`src/rtl/sym_fir_pkg.sv`:
```
`default_nettype none
// ============================================================================
// Module   : sym_fir_pkg
// Brief    : Shared types, default coefficients and sizing helpers for the
//            symmetric bit-stream FIR family.
// Revision : 1.0
// ============================================================================
package sym_fir_pkg;

    localparam int COEF_W_DEFAULT    = 16;
    localparam int NUM_DEFAULT_COEFS = 16;

    typedef logic signed [COEF_W_DEFAULT-1:0] coef_t;

    // h[0] is the outermost tap pair, h[NUM_DEFAULT_COEFS-1] the centre pair.
    localparam coef_t DEFAULT_COEFS [NUM_DEFAULT_COEFS] = '{
        16'sd1,   -16'sd3,  -16'sd7,  -16'sd5,
        16'sd6,    16'sd20,  16'sd31,  16'sd22,
        -16'sd15, -16'sd64, -16'sd98, -16'sd71,
        16'sd60,   16'sd280, 16'sd520, 16'sd700
    };

    function automatic int calc_out_w(input int num_taps, input int coef_w);
        return coef_w + 1 + $clog2(num_taps / 2);
    endfunction

    function automatic int calc_lat(input int num_taps);
        return 2 + $clog2(num_taps / 2);
    endfunction

endpackage
`default_nettype wire

```
`src/rtl/sym_fir_adder_tree.sv`:
```
`default_nettype none
// ============================================================================
// Module   : sym_fir_adder_tree
// Brief    : Registered binary reduction of N_IN signed words; each level adds
//            pairs and grows the word by one bit, so the result is exact.
// Revision : 1.0
// ============================================================================
module sym_fir_adder_tree #(
    parameter  int N_IN   = 16,
    parameter  int IN_W   = 17,
    localparam int LEVELS = $clog2(N_IN),
    localparam int OUT_W  = IN_W + LEVELS
) (
    input  logic                    clk,
    input  logic                    rst_n,
    input  logic [LEVELS-1:0]       i_en,
    input  logic [N_IN*IN_W-1:0]    i_data,
    output logic signed [OUT_W-1:0] o_sum
);

    generate
        for (genvar l = 0; l < LEVELS; l++) begin : g_level
            localparam int C_N = N_IN >> (l + 1);
            localparam int C_W = IN_W + l + 1;

            logic [2*C_N*(C_W-1)-1:0] w_in;
            logic [C_N*C_W-1:0]       r_sum;

            if (l == 0) begin : g_leaf
                assign w_in = i_data;
            end else begin : g_inner
                assign w_in = g_level[l-1].r_sum;
            end

            // Operands are sign-extended by one bit before the add.
            always_ff @(posedge clk or negedge rst_n) begin
                if (!rst_n) begin
                    r_sum <= '0;
                end else if (i_en[l]) begin
                    for (int i = 0; i < C_N; i++) begin
                        r_sum[i*C_W +: C_W] <=
                              {w_in[(2*i+1)*(C_W-1)-1], w_in[2*i*(C_W-1) +: C_W-1]}
                            + {w_in[(2*i+2)*(C_W-1)-1], w_in[(2*i+1)*(C_W-1) +: C_W-1]};
                    end
                end
            end
        end
    endgenerate

    assign o_sum = g_level[LEVELS-1].r_sum;

endmodule
`default_nettype wire

```
`src/rtl/sym_fir_bitstream.sv`:
```
`default_nettype none
// ============================================================================
// Module   : sym_fir_bitstream
// Brief    : Symmetric even-length FIR over a serial bit stream (1 -> +1,
//            0 -> -1), multiplier-free, one sample per clock.
// Revision : 1.0
// ============================================================================
module sym_fir_bitstream
    import sym_fir_pkg::*;
#(
    parameter  int NUM_TAPS = 32,
    parameter  int COEF_W   = 16,
    localparam int HALF     = NUM_TAPS / 2,
    localparam int ADDR_W   = $clog2(HALF),
    localparam int LEVELS   = $clog2(HALF),
    localparam int TERM_W   = COEF_W + 1,
    localparam int OUT_W    = calc_out_w(NUM_TAPS, COEF_W),
    localparam int LAT      = calc_lat(NUM_TAPS)
) (
    input  logic                     clk,
    input  logic                     rst_n,
    input  logic                     clear,
    input  logic                     in_valid,
    input  logic                     bit_in,
    input  logic                     coef_we,
    input  logic [ADDR_W-1:0]        coef_addr,
    input  logic signed [COEF_W-1:0] coef_data,
    output logic                     out_valid,
    output logic signed [OUT_W-1:0]  y_data
);

    generate
        if ((NUM_TAPS % 2) != 0 || HALF < 2 || (HALF & (HALF - 1)) != 0) begin : g_bad_num_taps
            $error("sym_fir_bitstream: NUM_TAPS must be even with NUM_TAPS/2 a power of two >= 2");
        end
    endgenerate

    logic [NUM_TAPS-1:0]      r_x;
    logic signed [COEF_W-1:0] r_h [HALF];
    logic [HALF*TERM_W-1:0]   r_p;
    logic [LAT-1:0]           r_v;
    logic signed [OUT_W-1:0]  w_tree_sum;

    // A clear coinciding with a valid sample leaves only that sample in x[0].
    always_ff @(posedge clk or negedge rst_n) begin
        if (!rst_n) begin
            r_x <= '0;
        end else if (clear) begin
            r_x <= {{(NUM_TAPS-1){1'b0}}, in_valid & bit_in};
        end else if (in_valid) begin
            r_x <= {r_x[NUM_TAPS-2:0], bit_in};
        end
    end

    always_ff @(posedge clk or negedge rst_n) begin
        if (!rst_n) begin
            for (int k = 0; k < HALF; k++) begin
                r_h[k] <= COEF_W'(DEFAULT_COEFS[k % NUM_DEFAULT_COEFS]);
            end
        end else if (coef_we) begin
            r_h[coef_addr] <= coef_data;
        end
    end

    // Pair term: matching bits give +/-2h, differing bits cancel to zero.
    always_ff @(posedge clk or negedge rst_n) begin
        if (!rst_n) begin
            r_p <= '0;
        end else if (r_v[0]) begin
            for (int k = 0; k < HALF; k++) begin
                if (r_x[k] && r_x[NUM_TAPS-1-k]) begin
                    r_p[k*TERM_W +: TERM_W] <= {r_h[k], 1'b0};
                end else if (!r_x[k] && !r_x[NUM_TAPS-1-k]) begin
                    r_p[k*TERM_W +: TERM_W] <= -{r_h[k], 1'b0};
                end else begin
                    r_p[k*TERM_W +: TERM_W] <= '0;
                end
            end
        end
    end

    always_ff @(posedge clk or negedge rst_n) begin
        if (!rst_n) begin
            r_v <= '0;
        end else if (clear) begin
            r_v <= {{(LAT-1){1'b0}}, in_valid};
        end else begin
            r_v <= {r_v[LAT-2:0], in_valid};
        end
    end

    // Each tree level only advances with a valid sample, so y_data holds across gaps.
    sym_fir_adder_tree #(
        .N_IN (HALF),
        .IN_W (TERM_W)
    ) u_adder_tree (
        .clk    (clk),
        .rst_n  (rst_n),
        .i_en   (r_v[LEVELS:1]),
        .i_data (r_p),
        .o_sum  (w_tree_sum)
    );

    assign y_data    = w_tree_sum;
    assign out_valid = r_v[LAT-1];

endmodule
`default_nettype wire
```
`config.mk`:
```
export PLATFORM = ihp-sg13g2
export DESIGN_NAME = sym_fir_bitstream
export DESIGN_NICKNAME = d
export VERILOG_FILES = /design/src/rtl/sym_fir_pkg.sv /design/src/rtl/sym_fir_adder_tree.sv /design/src/rtl/sym_fir_bitstream.sv
export SDC_FILE = /design/constraint.sdc
export NUM_CORES = 2
export LEC_CHECK = 0
export ABC_AREA = 1
export BUFFER_PORTS_ARGS = -buffer_cell sg13g2_buf_2
export CAP_MARGIN = 20
export CORE_AREA = 30 30 386 389
export DETAILED_ROUTE_END_ITERATION = 6
export DIE_AREA = 0 0 416 419
export PLACE_DENSITY = 0.87
export SKIP_LAST_GASP = 1
export SLEW_MARGIN = 5
export SYNTH_ARGS = -nofsm -noshare
export SYNTH_HDL_FRONTEND = slang
export SYNTH_SLANG_ARGS = --single-unit
```
`constraint.sdc`:
```
create_clock -name clk -period 2.2 [get_ports clk]
set_input_delay 0.44 -clock clk [delete_from_list [all_inputs] [get_ports clk]]
set_output_delay 0.44 -clock clk [all_outputs]
set_load 0.02 [all_outputs]
```
`ihp-sg13g2_excerpts/config.mk`:
```
# Excerpt of ihp-sg13g2/config.mk
# A value set with ?= is a default, which the design's own settings replace.
export DONT_USE_CELLS += \
sg13g2_lgcp_1 \
sg13g2_sighold \
sg13g2_slgcp_1 \
sg13g2_dfrbp_2
export IO_PLACER_V ?= Metal2
export IO_PLACER_H ?= Metal3
export CORE_MARGIN ?= 17.5
export PLACE_DENSITY ?= 0.65
export MIN_ROUTING_LAYER    ?= Metal2
export MAX_ROUTING_LAYER    ?= Metal5
```
`ihp-sg13g2_excerpts/tech.lef`:
```
# Excerpt of ihp-sg13g2/lef/sg13g2_tech.lef
LAYER Metal1
  TYPE ROUTING ;
  DIRECTION HORIZONTAL ;
  PITCH 0.42 ;
  WIDTH 0.16 ;
END Metal1
LAYER Metal2
  TYPE ROUTING ;
  DIRECTION VERTICAL ;
  PITCH 0.48 ;
  WIDTH 0.20 ;
END Metal2
LAYER Metal3
  TYPE ROUTING ;
  DIRECTION HORIZONTAL ;
  PITCH 0.42 ;
  WIDTH 0.20 ;
END Metal3
LAYER Metal4
  TYPE ROUTING ;
  DIRECTION VERTICAL ;
  PITCH 0.48 ;
  WIDTH 0.20 ;
END Metal4
LAYER Metal5
  TYPE ROUTING ;
  DIRECTION HORIZONTAL ;
  PITCH 0.42 ;
  WIDTH 0.20 ;
END Metal5
# Excerpt of ihp-sg13g2/lef/sg13g2_stdcell.lef
SITE CoreSite
  CLASS CORE ;
  SIZE 0.48 BY 3.78 ;
END CoreSite
```
`ihp-sg13g2_excerpts/setRC.tcl`:
```
# Excerpt of ihp-sg13g2/setRC.tcl
# Resistance in kohm and capacitance in pF, per um of wire. Final timing uses extracted values instead.
set_layer_rc -layer Metal2 -resistance 2.53519E-03 -capacitance 1.69121E-04
set_layer_rc -layer Metal3 -resistance 1.54329E-03 -capacitance 1.82832E-04
set_layer_rc -layer Metal4 -resistance 6.31424E-04 -capacitance 1.66454E-04
set_layer_rc -layer Metal5 -resistance 6.84051E-04 -capacitance 8.57431E-05
set_wire_rc -signal -resistance 2.07259E-03 -capacitance 1.73072E-04
set_wire_rc -clock -resistance 2.48603E-03 -capacitance 1.44812E-04
```
`ihp-sg13g2_excerpts/cells.lib`:
```
/* Excerpt of the cell library that the flow read, with its values unchanged. Cells: for some kinds
   of gate, the type with the most instances after synthesis. It also covers part of the worst setup
   path after layout. Delay tables are given for some arcs of that path, cut to the rows and columns
   near its slews and loads. Of an arc's conditions, only those that set its delay on the path are
   kept. Everything else is left out. */
/* ihp-sg13g2/lib/sg13g2_stdcell_typ_1p20V_25C.lib */
library (sg13g2_stdcell_typ_1p20V_25C) {
  delay_model : table_lookup;
  capacitive_load_unit (1,pf);
  leakage_power_unit : "1pW";
  time_unit : "1ns";
  voltage_unit : "1V";
  nom_temperature : 25;
  nom_voltage : 1.2;
  operating_conditions (sg13g2_stdcell_typ_1p20V_25C) {
    process : 1;
    temperature : 25;
    voltage : 1.2;
  }
  lu_table_template (TIMING_DELAY_7x7ds1) {
    variable_1 : input_net_transition;
    variable_2 : total_output_net_capacitance;
  }
  cell (sg13g2_dfrbpq_1) {
    area : 48.9888;
    cell_leakage_power : 510.516;
    pin (Q) {
      direction : "output";
      function : "IQ";
    }
    pin (CLK) {
      direction : "input";
      capacitance : 0.00276968;
      rise_capacitance : 0.00296935;
      fall_capacitance : 0.00253673;
    }
    pin (D) {
      direction : "input";
      capacitance : 0.00141962;
      rise_capacitance : 0.00140953;
      fall_capacitance : 0.00142972;
    }
    pin (RESET_B) {
      direction : "input";
      capacitance : 0.00508666;
      rise_capacitance : 0.00509659;
      fall_capacitance : 0.00507838;
    }
    ff (IQ,IQN) {
      clear : "RESET_B'";
      clocked_on : "CLK";
      next_state : "D";
    }
  }
  cell (sg13g2_dfrbpq_2) {
    area : 50.8032;
    pin (Q) {
      direction : "output";
      function : "IQ";
      timing () {
        related_pin : "CLK";
        timing_sense : non_unate;
        timing_type : rising_edge;
        cell_rise (TIMING_DELAY_7x7ds1) {
          index_1 ("0.0186, 0.0966");
          index_2 ("0.001, 0.0468, 0.078");
          values ( \
            "0.167479, 0.239245, 0.282804", \
            "0.205028, 0.276785, 0.320311" \
          );
        }
      }
    }
    pin (CLK) {
      direction : "input";
      capacitance : 0.00277906;
      rise_capacitance : 0.00297907;
      fall_capacitance : 0.00254571;
    }
    pin (D) {
      direction : "input";
      capacitance : 0.00142328;
      rise_capacitance : 0.00141333;
      fall_capacitance : 0.00143324;
    }
    pin (RESET_B) {
      direction : "input";
      capacitance : 0.00513072;
      rise_capacitance : 0.00514108;
      fall_capacitance : 0.00512209;
    }
    ff (IQ,IQN) {
      clear : "RESET_B'";
      clocked_on : "CLK";
      next_state : "D";
    }
  }
  cell (sg13g2_nand2_1) {
    area : 7.2576;
    cell_leakage_power : 81.2456;
    pin (Y) {
      direction : "output";
      function : "!(A*B)";
    }
    pin (A) {
      direction : "input";
      capacitance : 0.00288593;
      rise_capacitance : 0.00292764;
      fall_capacitance : 0.00284422;
    }
    pin (B) {
      direction : "input";
      capacitance : 0.00297812;
      rise_capacitance : 0.00309603;
      fall_capacitance : 0.0028602;
    }
  }
  cell (sg13g2_nand2_2) {
    area : 10.8864;
    pin (Y) {
      direction : "output";
      function : "!(A*B)";
      timing () {
        related_pin : "B";
        timing_sense : negative_unate;
        timing_type : combinational;
        cell_fall (TIMING_DELAY_7x7ds1) {
          index_1 ("0.0966, 0.174");
          index_2 ("0.001, 0.0468");
          values ( \
            "0.0573555, 0.170153", \
            "0.0707263, 0.201703" \
          );
        }
      }
    }
    pin (A) {
      direction : "input";
      capacitance : 0.00559162;
      rise_capacitance : 0.00568422;
      fall_capacitance : 0.00549903;
    }
    pin (B) {
      direction : "input";
      capacitance : 0.00571313;
      rise_capacitance : 0.00595231;
      fall_capacitance : 0.00547395;
    }
  }
  cell (sg13g2_nor2_2) {
    area : 10.8864;
    pin (Y) {
      direction : "output";
      function : "!(A+B)";
      timing () {
        related_pin : "B";
        timing_sense : negative_unate;
        timing_type : combinational;
        cell_rise (TIMING_DELAY_7x7ds1) {
          index_1 ("0.0186, 0.0966");
          index_2 ("0.001, 0.0234, 0.039");
          values ( \
            "0.0310609, 0.0993172, 0.144975", \
            "0.0515849, 0.133242, 0.179925" \
          );
        }
      }
    }
    pin (A) {
      direction : "input";
      capacitance : 0.00580332;
      rise_capacitance : 0.0057576;
      fall_capacitance : 0.00584904;
    }
    pin (B) {
      direction : "input";
      capacitance : 0.00560432;
      rise_capacitance : 0.00575112;
      fall_capacitance : 0.00545751;
    }
  }
  cell (sg13g2_o21ai_1) {
    area : 9.072;
    cell_leakage_power : 126.64;
    pin (Y) {
      direction : "output";
      function : "!((A1+A2)*B1)";
    }
    pin (A1) {
      direction : "input";
      capacitance : 0.00337155;
      rise_capacitance : 0.00346418;
      fall_capacitance : 0.00327892;
    }
    pin (A2) {
      direction : "input";
      capacitance : 0.0033406;
      rise_capacitance : 0.00352754;
      fall_capacitance : 0.00315366;
    }
    pin (B1) {
      direction : "input";
      capacitance : 0.00320963;
      rise_capacitance : 0.00329962;
      fall_capacitance : 0.00311964;
    }
  }
  cell (sg13g2_xor2_1) {
    area : 14.5152;
    pin (X) {
      direction : "output";
      function : "(A^B)";
      timing () {
        related_pin : "A";
        timing_sense : positive_unate;
        timing_type : combinational;
        when : "!B";
        cell_rise (TIMING_DELAY_7x7ds1) {
          index_1 ("0.0186, 0.0966");
          index_2 ("0.001, 0.0234");
          values ( \
            "0.0718354, 0.20564", \
            "0.108702, 0.241829" \
          );
        }
      }
    }
    pin (A) {
      direction : "input";
      capacitance : 0.00574527;
      rise_capacitance : 0.00581365;
      fall_capacitance : 0.00567688;
    }
    pin (B) {
      direction : "input";
      capacitance : 0.00513561;
      rise_capacitance : 0.00521677;
      fall_capacitance : 0.00505445;
    }
  }
}
```
# --- Yosys cells after proc, flatten, opt, wreduce, memory -nomap -nowiden ---
# Index checks and enable logic that the tools add are counted.
totals:
  input_bits: 26
  regBits: 847
  elab_cells: 162
  out_inout_bits: 22
op_classes:
  order_cmp: 2
  n_addsub: 31
  n_mux: 38
  bitwise_logic: 2
  n_reduce_logical: 66
op_table:
  columns: ["op", "count"]
  rows:
  - ["$mux W17", 32]
  - ["$neg A17 Y17", 16]
  - ["$bwmux W256", 1]
  - ["$add A17 B17 Y18", 8]
  - ["$add A18 B18 Y19", 4]
  - ["$demux W16 S4", 1]
  - ["$mux W32", 2]
  - ["$add A19 B19 Y20", 2]
  - ["$logic_and A1 B1 Y1", 33]
  - ["$logic_not A1 Y1", 32]
  - ["$add A20 B20 Y21", 1]
  - ["$mux W16", 1]
  - ["$mux W6", 1]
  - ["$ge A5 B5 Y1 const B", 1]
  - ["$lt A5 B1 Y1 const B", 1]
  - ["$not A4 Y5", 1]
  - ["$reduce_bool A2 Y1", 1]
  - ["$and A1 B1 Y1", 1]

# --- Logic depth before layout (Yosys ltp) ---
depth:
  ltp_word: 6
  ltp_mapped: 26
  depth_no_buf: 26

# --- Cells and area by module ---
# Synthesis repeated with hierarchy kept, for this count alone.
hier_totals:
  hier_cells: 5742
  hier_area_um2: 83118.9
by_module_without_submodules:
  columns: ["mod", "seq_area_each_um2", "area_per_inst_um2", "cells_per_inst", "n_inst"]
  rows:
  - ["sym_fir_bitstream", 26943.8, 47169.0, 2953, 1]
  - ["sym_fir_adder_tree", 13765.9, 35950.0, 2789, 1]

# --- Worst setup path before layout ---
# Ideal clock, no wire load.
synth_path:
  path_type: "register to register"
  startpoint: "reg u_adder_tree.g_level[2].r_sum[2]"
  endpoint: "reg u_adder_tree.g_level[3].r_sum[19], in the netlist u_adder_tree.o_sum[19]"
  path_slack_ns: 0.333
  period_less_slack_ns: 1.867
  stages_incl_launch_ff: 23
  setup_time_ns: 0.119
  t_required_ns: 2.081
  n_path_buf: 0
  arrival_time_ns: 1.748
  path_cell_list: "dfrbpq_1 > xor2_1 > nand2b_2 > nand2_2 > nand3_1 > nand2_2 > nand2_2 > nand2_2 > nand3_1 > nand2_2 > nand2_2 > nand2_2 > nand3_1 > nand2_2 > nand3_1 > nand2_2 > nand3_1 > a21oi_2 > nand3_1 > o21ai_1 > nand2_2 > nor2_2 > nor2_2"
synth_between:
  elab_chain_cells: 1
synth_lines:
  columns: ["element", "line", "source"]
  rows:
  - ["start, declared", "sym_fir_adder_tree.sv:27", "logic [C_N*C_W-1:0] r_sum;"]
  - ["start signal, assigned by index", "sym_fir_adder_tree.sv:41", "r_sum[i*C_W +: C_W] <="]
  - ["$add A20 B20 Y21", "sym_fir_adder_tree.sv:43", "+ {w_in[(2*i+2)*(C_W-1)-1], w_in[(2*i+1)*(C_W-1) +: C_W-1]};"]
  - ["end signal, assigned by index", "sym_fir_adder_tree.sv:41", null]
  - ["end, declared", "sym_fir_adder_tree.sv:27", null]
# No other way between the ends.
# A chain may end at the register's enable or synchronous reset.

# --- Worst setup path in the final report ---
layout_path:
  startpoint: "reg u_adder_tree.g_level[0].r_sum[56]"
  endpoint: "reg u_adder_tree.g_level[1].r_sum[36]"
layout_between:
  elab_chain_cells: 1
layout_lines:
  columns: ["element", "line"]
  rows:
  - ["start, declared", "sym_fir_adder_tree.sv:27"]
  - ["start signal, assigned by index", "sym_fir_adder_tree.sv:41"]
  - ["$add A18 B18 Y19", "sym_fir_adder_tree.sv:43"]
  - ["end signal, assigned by index", "sym_fir_adder_tree.sv:41"]
  - ["end, declared", "sym_fir_adder_tree.sv:27"]
# No other way between the ends.

# --- Cells and area after synthesis, for the excerpt's cell types ---
synth_cells_by_type:
  columns: ["cell", "count", "total_area_um2"]
  rows:
  - ["nand2_1", 1133, 8222.9]
  - ["dfrbpq_1", 816, 39974.9]
  - ["o21ai_1", 706, 6404.8]
  - ["xor2_1", 232, 3367.5]
  - ["nand2_2", 68, 740.3]
  - ["nor2_2", 10, 108.9]
  - ["types not in the excerpt (24)", 2439, 20391.6]
  - ["all cells", 5404, 79210.8]

# --- Worst setup path after layout, arc by arc ---
# Extracted parasitics: loads include the wires, and delays are computed at the effective capacitance, not at the whole load.
layout_path_start:
  path_type: "register to register"
  launch_clk_at_ns: 0.3493
layout_arcs:
  columns: ["cell", "pins", "edges", "wire_delay_in_ns", "input_slew_ns", "fanout", "load_cap_pF", "arc_delay_ns", "t_out_ns"]
  rows:
  - ["dfrbpq_2", "CLK -> Q", "rise -> rise", 0.0000, 0.0242, 3, 0.0218, 0.2027, 0.5520]
  - ["xor2_1", "A -> X", "rise -> rise", 0.0002, 0.0562, 2, 0.0137, 0.1651, 0.7173]
  - ["nand2_2", "B -> Y", "rise -> fall", 0.0002, 0.1371, 1, 0.0073, 0.0813, 0.7987]
  - ["nand2_2", "A -> Y", "fall -> rise", 0.0001, 0.0457, 2, 0.0101, 0.0417, 0.8405]
  - ["nand2_2", "A -> Y", "rise -> fall", 0.0001, 0.0420, 1, 0.0070, 0.0479, 0.8885]
  - ["nand2_2", "A -> Y", "fall -> rise", 0.0000, 0.0476, 2, 0.0129, 0.0468, 0.9353]
  - ["nand2_2", "A -> Y", "rise -> fall", 0.0002, 0.0468, 2, 0.0079, 0.0516, 0.9871]
  - ["nand3_1", "A -> Y", "fall -> rise", 0.0001, 0.0474, 2, 0.0064, 0.0514, 1.0385]
  - ["nand3_1", "A -> Y", "rise -> fall", 0.0000, 0.0542, 3, 0.0118, 0.1236, 1.1621]
  - ["nand3_1", "A -> Y", "fall -> rise", 0.0001, 0.1230, 2, 0.0090, 0.0857, 1.2479]
  - ["nand3_1", "A -> Y", "rise -> fall", 0.0001, 0.0665, 2, 0.0133, 0.1380, 1.3860]
  - ["nand2b_2", "B -> Y", "fall -> rise", 0.0002, 0.1328, 2, 0.0088, 0.0602, 1.4464]
  - ["nand3_1", "A -> Y", "rise -> fall", 0.0001, 0.0473, 3, 0.0167, 0.1515, 1.5979]
  - ["nand2b_2", "B -> Y", "fall -> rise", 0.0002, 0.1587, 2, 0.0091, 0.0654, 1.6636]
  - ["nand3_1", "A -> Y", "rise -> fall", 0.0001, 0.0519, 2, 0.0102, 0.1126, 1.7762]
  - ["nand2_2", "B -> Y", "fall -> rise", 0.0000, 0.1072, 2, 0.0084, 0.0646, 1.8408]
  - ["nand3_1", "A -> Y", "rise -> fall", 0.0001, 0.0458, 2, 0.0110, 0.1155, 1.9564]
  - ["nand2_2", "B -> Y", "fall -> rise", 0.0001, 0.1130, 2, 0.0074, 0.0639, 2.0204]
  - ["nand3_1", "A -> Y", "rise -> fall", 0.0000, 0.0452, 3, 0.0120, 0.1212, 2.1416]
  - ["nand3_1", "B -> Y", "fall -> rise", 0.0001, 0.1204, 2, 0.0108, 0.0989, 2.2407]
  - ["nand2_2", "A -> Y", "rise -> fall", 0.0001, 0.0750, 1, 0.0071, 0.0582, 2.2989]
  - ["nor2_2", "B -> Y", "fall -> rise", 0.0000, 0.0478, 1, 0.0083, 0.0626, 2.3616]
  - ["nor2_2", "B -> Y", "rise -> fall", 0.0001, 0.0552, 1, 0.0022, 0.0306, 2.3923]
layout_path_end:
  arrival_time_ns: 2.3923
  t_required_ns: 2.4344
  path_slack_ns: 0.0421

==> impl.org <==
** Critical path
- The startpoint identified for the worst register-to-register timing path is u_adder_tree.g_level[0].r_sum[56].
- In this run the worst path has a maximum fanout of 3.
- Across all register-to-register paths, the minimum setup slack is 0.04 ns.
- The worst setup path is captured at a flip-flop.
- Critical path start-end classification :: reg2reg
- Most prevalent standard cell on the critical path :: nand3_1
- FF-to-FF End :: u_adder_tree.g_level[1].r_sum[36]
- On the critical path, the stage with the largest delay is an instance of dfrbpq_2.
- Worst reg-to-reg path cell count :: 22
- For this run, the slowest stage of the critical path takes 0.20 ns.
- Data on the critical path arrives at its endpoint at 2.39 ns.
- Data on the critical path is required at its endpoint by 2.43 ns.
- STA classifies the critical path startpoint as a flip-flop.
- Traced cell by cell, the critical path runs through xor2_1 -> nand2_2 -> nand2_2 -> nand2_2 -> nand2_2 -> nand2_2 -> nand3_1 -> nand3_1 -> nand3_1 -> nand3_1 -> nand2b_2 -> nand3_1 -> nand2b_2 -> nand3_1 -> nand2_2 -> nand3_1 -> nand2_2 -> nand3_1 -> nand3_1 -> nand2_2 -> nor2_2 -> nor2_2.

** Timing
- The number of hold-slack violations in the final timing report was 0.
- Fmax :: 463 MHz
- Hold is met by 0.280 ns.
- Subtracting the final worst setup slack from the clock period gives 2.16 ns.
- Setup violations remaining at the end of the flow were counted as 0.
- On the final layout, the worst clock skew is 0.0183 ns.
- Number of max-fanout violations in the final report :: 1
- Setup repair after global routing missed its margin :: true
- The worst path meets setup with 0.0421 ns of slack.
- Fin. max-slew vios :: 0
- In the finished design, the share of the clock period the worst path needs comes to 0.981.
- Worst-case headroom to the max-slew limit :: 0.804
- For the pin with the worst max-slew slack, the measured transition is 0.490 ns.

** CTS
- The clock passes through at most 3 buffers.
- Root buf cell :: buf_16
- Sink Count :: 816
- Reg clk slew, reported paths :: 0.03 ns
- The clock tree synthesis step divided the H-tree into 4 levels.
- Source-to-sink clock delay at the later pin of the worst-skew pair :: 0.36 ns
- CTS tree :: done
- Clock buffers created by TritonCTS :: 119

** Synth
- In this run, distinct cell masters in the synthesized netlist total 30.
- Fraction of the yosys area taken by sequential cells :: 0.505
- Synthesis produced a netlist with a net count of 5,430.
- Of the total synthesized cell area, the portion taken by XOR and XNOR cells is 0.0760.
- Post-synth top flop :: dfrbpq_1
- By area, the combinational part of the netlist is dominated by simple AND/OR/NAND/NOR gates.
- Area fraction in compound gates after synthesis :: 0.133
- Number of cells produced by synthesis :: 5,404
- Number of synthesis warnings :: 1
- Post-synthesis share of cell area spent on and, or, nand and nor gates :: 0.222
- After synthesis, the share of cell area in mux cells is 0.
- Synthesis-stage register bit count :: 816
- The average instance in the mapped netlist occupies 14.7 µm².
- The mapped netlist covers 79,200 µm².

** Global routing
- The via count of the first global-routing pass came to 35,300.
- GRT overflow :: 0
- Pin count of the biggest net entering global routing :: 17
- Initial antenna violation count :: 0
- GR Util All Layers :: 0.120
- The first global-routing pass estimated 250 mm of wire.

** Place
- Port bufs :: 46
- Cell count after placement :: 5,568
- Post-DP HPWL :: 124 mm
- Routability-driven placement finished with a final weighted congestion of 0.491.
- Worst setup timing slack at the placement stage :: 0.0766 ns

** Detailed routing
- Residual antenna-violating net count after detailed routing :: 0
- DR vias :: 38,700
- Total wirelength of the detailed-routed design :: 169 mm
- Dividing the detail-routed wire length by the instance count gives 29.1 µm.
- The first TritonRoute pass finished after 5 iterations.
- DRC violations left :: 0
- After detailed routing, the number of vias per cell comes to 6.65.
- The first routing iteration left 3,053 violations.

** Die
- The die is 419 µm tall.
- The die covers 174,000 µm².
- The core region is 126,000 µm².
- Effective utilization at floorplan :: 0.627
- During I/O placement, the number of pins put on the boundary was 48.
- From left edge to right edge, the die measures 416 µm.
- Tap cell instance count :: 0
- Number of cell rows :: 94

** Cells and area
- The net count of the finished layout is 5,837.
- Area growth from synthesis to layout :: 10.6%
- In the final layout, the share of cells above drive strength 1 is 0.0679.
- The layout has 5,398 filler cells.
- The finished layout holds 5,819 standard cells, fillers aside.
- The number of antenna diodes in the final layout is 0.

** Pwr
- Total power divided by cell area :: 612 nW/µm²
- VDD sags by at most 0.0192 V.
- Leakage power total :: 3100 nW

** Run
- Across the run, the number of max-cap violations was 0.

** Min path
- Hold worst-path end :: r_h[25]
- The startpoint identified for the worst hold timing path is coef_data[9].
- In this run the worst hold path is classified as in2reg.
- The worst hold path passes through 2 cells.

** Run status
- The flow ran to the end, but the final reports show violations.
- Failing checks :: max-fanout violations
[cells in the mapped netlist, types with 11 or more instances]
master,n,area [µm²]
buf_2,13,118
o21ai_1,706,6400
nand2b_1,109,989
dfrbpq_1,816,40000
a21oi_1,417,3780
xor2_1,232,3370
buf_1,319,2320
nor2_1,473,3430
a21o_1,14,178
nand2_2,68,740
a22oi_1,11,119
nand3b_1,29,368
nor2b_1,48,435
inv_1,461,2510
nand2b_2,16,232
nor3_1,42,381
nand3_1,229,2080
xnor2_1,183,2660
or2_1,48,435
nand2_1,1133,8220
[layer usage]
| layer | up-vias | share of wire | wire, µm | global-route usage |
|---|---|---|---|---|
| Metal1 | 18800 | - | - | - |
| Metal2 | 17900 | 0.49 | 82200 | 0.297 |
| Metal3 | 2028 | 0.41 | 69900 | 0.181 |
| Metal4 | 41 | 0.10 | 16900 | 0.0144 |
| Metal5 | - | 0.0023 | 382 | 0.0000781 |
[final cells by class]
class | count | area, µm² | area share
Clock buffer | 129 | 5850 | 0.0668
Timing Repair Buffer | 623 | 4760 | 0.0543
Multi-Input combinational cell | 3789 | 34400 | 0.393
Tie cell | 1 | 7.26 | 0.0000829
Sequential cell | 816 | 40000 | 0.457
Inverter | 461 | 2510 | 0.0287
[worst max-delay path: cells and delay by family (launching register included)]
kind | cells | cell delay, ns
DFF | 1 | 0.20
xor gates and xnor gates | 1 | 0.17
and+or+nand+nor | 21 | 1.67
[repair_timing]
item | 4_1_cts | 5_1_grt
setup buffers | 0 | 123
setup endpoints to repair | 0 | 62
gates resized for setup | 0 | 81
hold buffers | 0 | 0
[cells in the final DEF (no fill, tap or decap), drive strengths merged, types with 29 or more instances in the layout]
cell type / n
nand2: 1201
dfrbpq: 816
buf: 752
o21ai: 706
nor2: 483
inv: 461
a21oi: 422
xor2: 232
nand3: 229
xnor2: 183
nand2b: 125
nor2b: 52
or2: 48
nor3: 45
nand3b: 29
[sequential cells by signal, indices dropped and copies added (netlist names)]
register / flops
r_v: 6
r_h: 256
u_adder_tree.g_level.r_sum: 246
r_p: 256
u_adder_tree.o_sum: 20
r_x: 32
[stage by stage]
| stage | TNS [ns] | utilization | instance area (µm²) | power (mW) |
|---|---|---|---|---|
| 2_1_floorplan | 0 | - | 79200 | 35.7 |
| 3_3_place_gp | 0 | 0.637 | 80500 | 38.9 |
| 3_5_place_dp | 0 | 0.637 | 80600 | 39.5 |
| 4_1_cts | 0 | 0.684 | 86400 | 52.5 |
| 5_1_grt | -1.57 | 0.693 | 87600 | 55.7 |
| 6_report | 0 | 0.693 | 87600 | 53.6 |
[worst max-delay path by stage]
stage	from	endpoint	slack [ns]	cells past startpoint
3_3_place_gp	u_adder_tree.g_level[2].r_sum[2]	u_adder_tree.o_sum[19]	0.19	22
4_1_cts	u_adder_tree.g_level[0].r_sum[38]	u_adder_tree.g_level[1].r_sum[36]	0.03	22
2_1_floorplan	u_adder_tree.g_level[2].r_sum[2]	u_adder_tree.o_sum[19]	0.33	22
3_5_place_dp	u_adder_tree.g_level[0].r_sum[38]	u_adder_tree.g_level[1].r_sum[36]	0.08	22
6_report	u_adder_tree.g_level[0].r_sum[56]	u_adder_tree.g_level[1].r_sum[36]	0.04	22
5_1_grt	r_p[189]	u_adder_tree.g_level[0].r_sum[106]	-0.16	22
[logic make-up after synthesis]
group / Yosys count
other cells: 1
simple gates: 2221
xor+xnor: 415
compound gates: 1153
flops: 816
buf+inv: 798
[power by group]
group          switching (mW)  internal [mW]  total, mW
logic                    7.84           5.26       13.1
clock network            4.39           8.50       12.9
registers                2.43           25.2       27.6
total                    14.7           39.0       53.6
(Power assumes the default switching activity.)
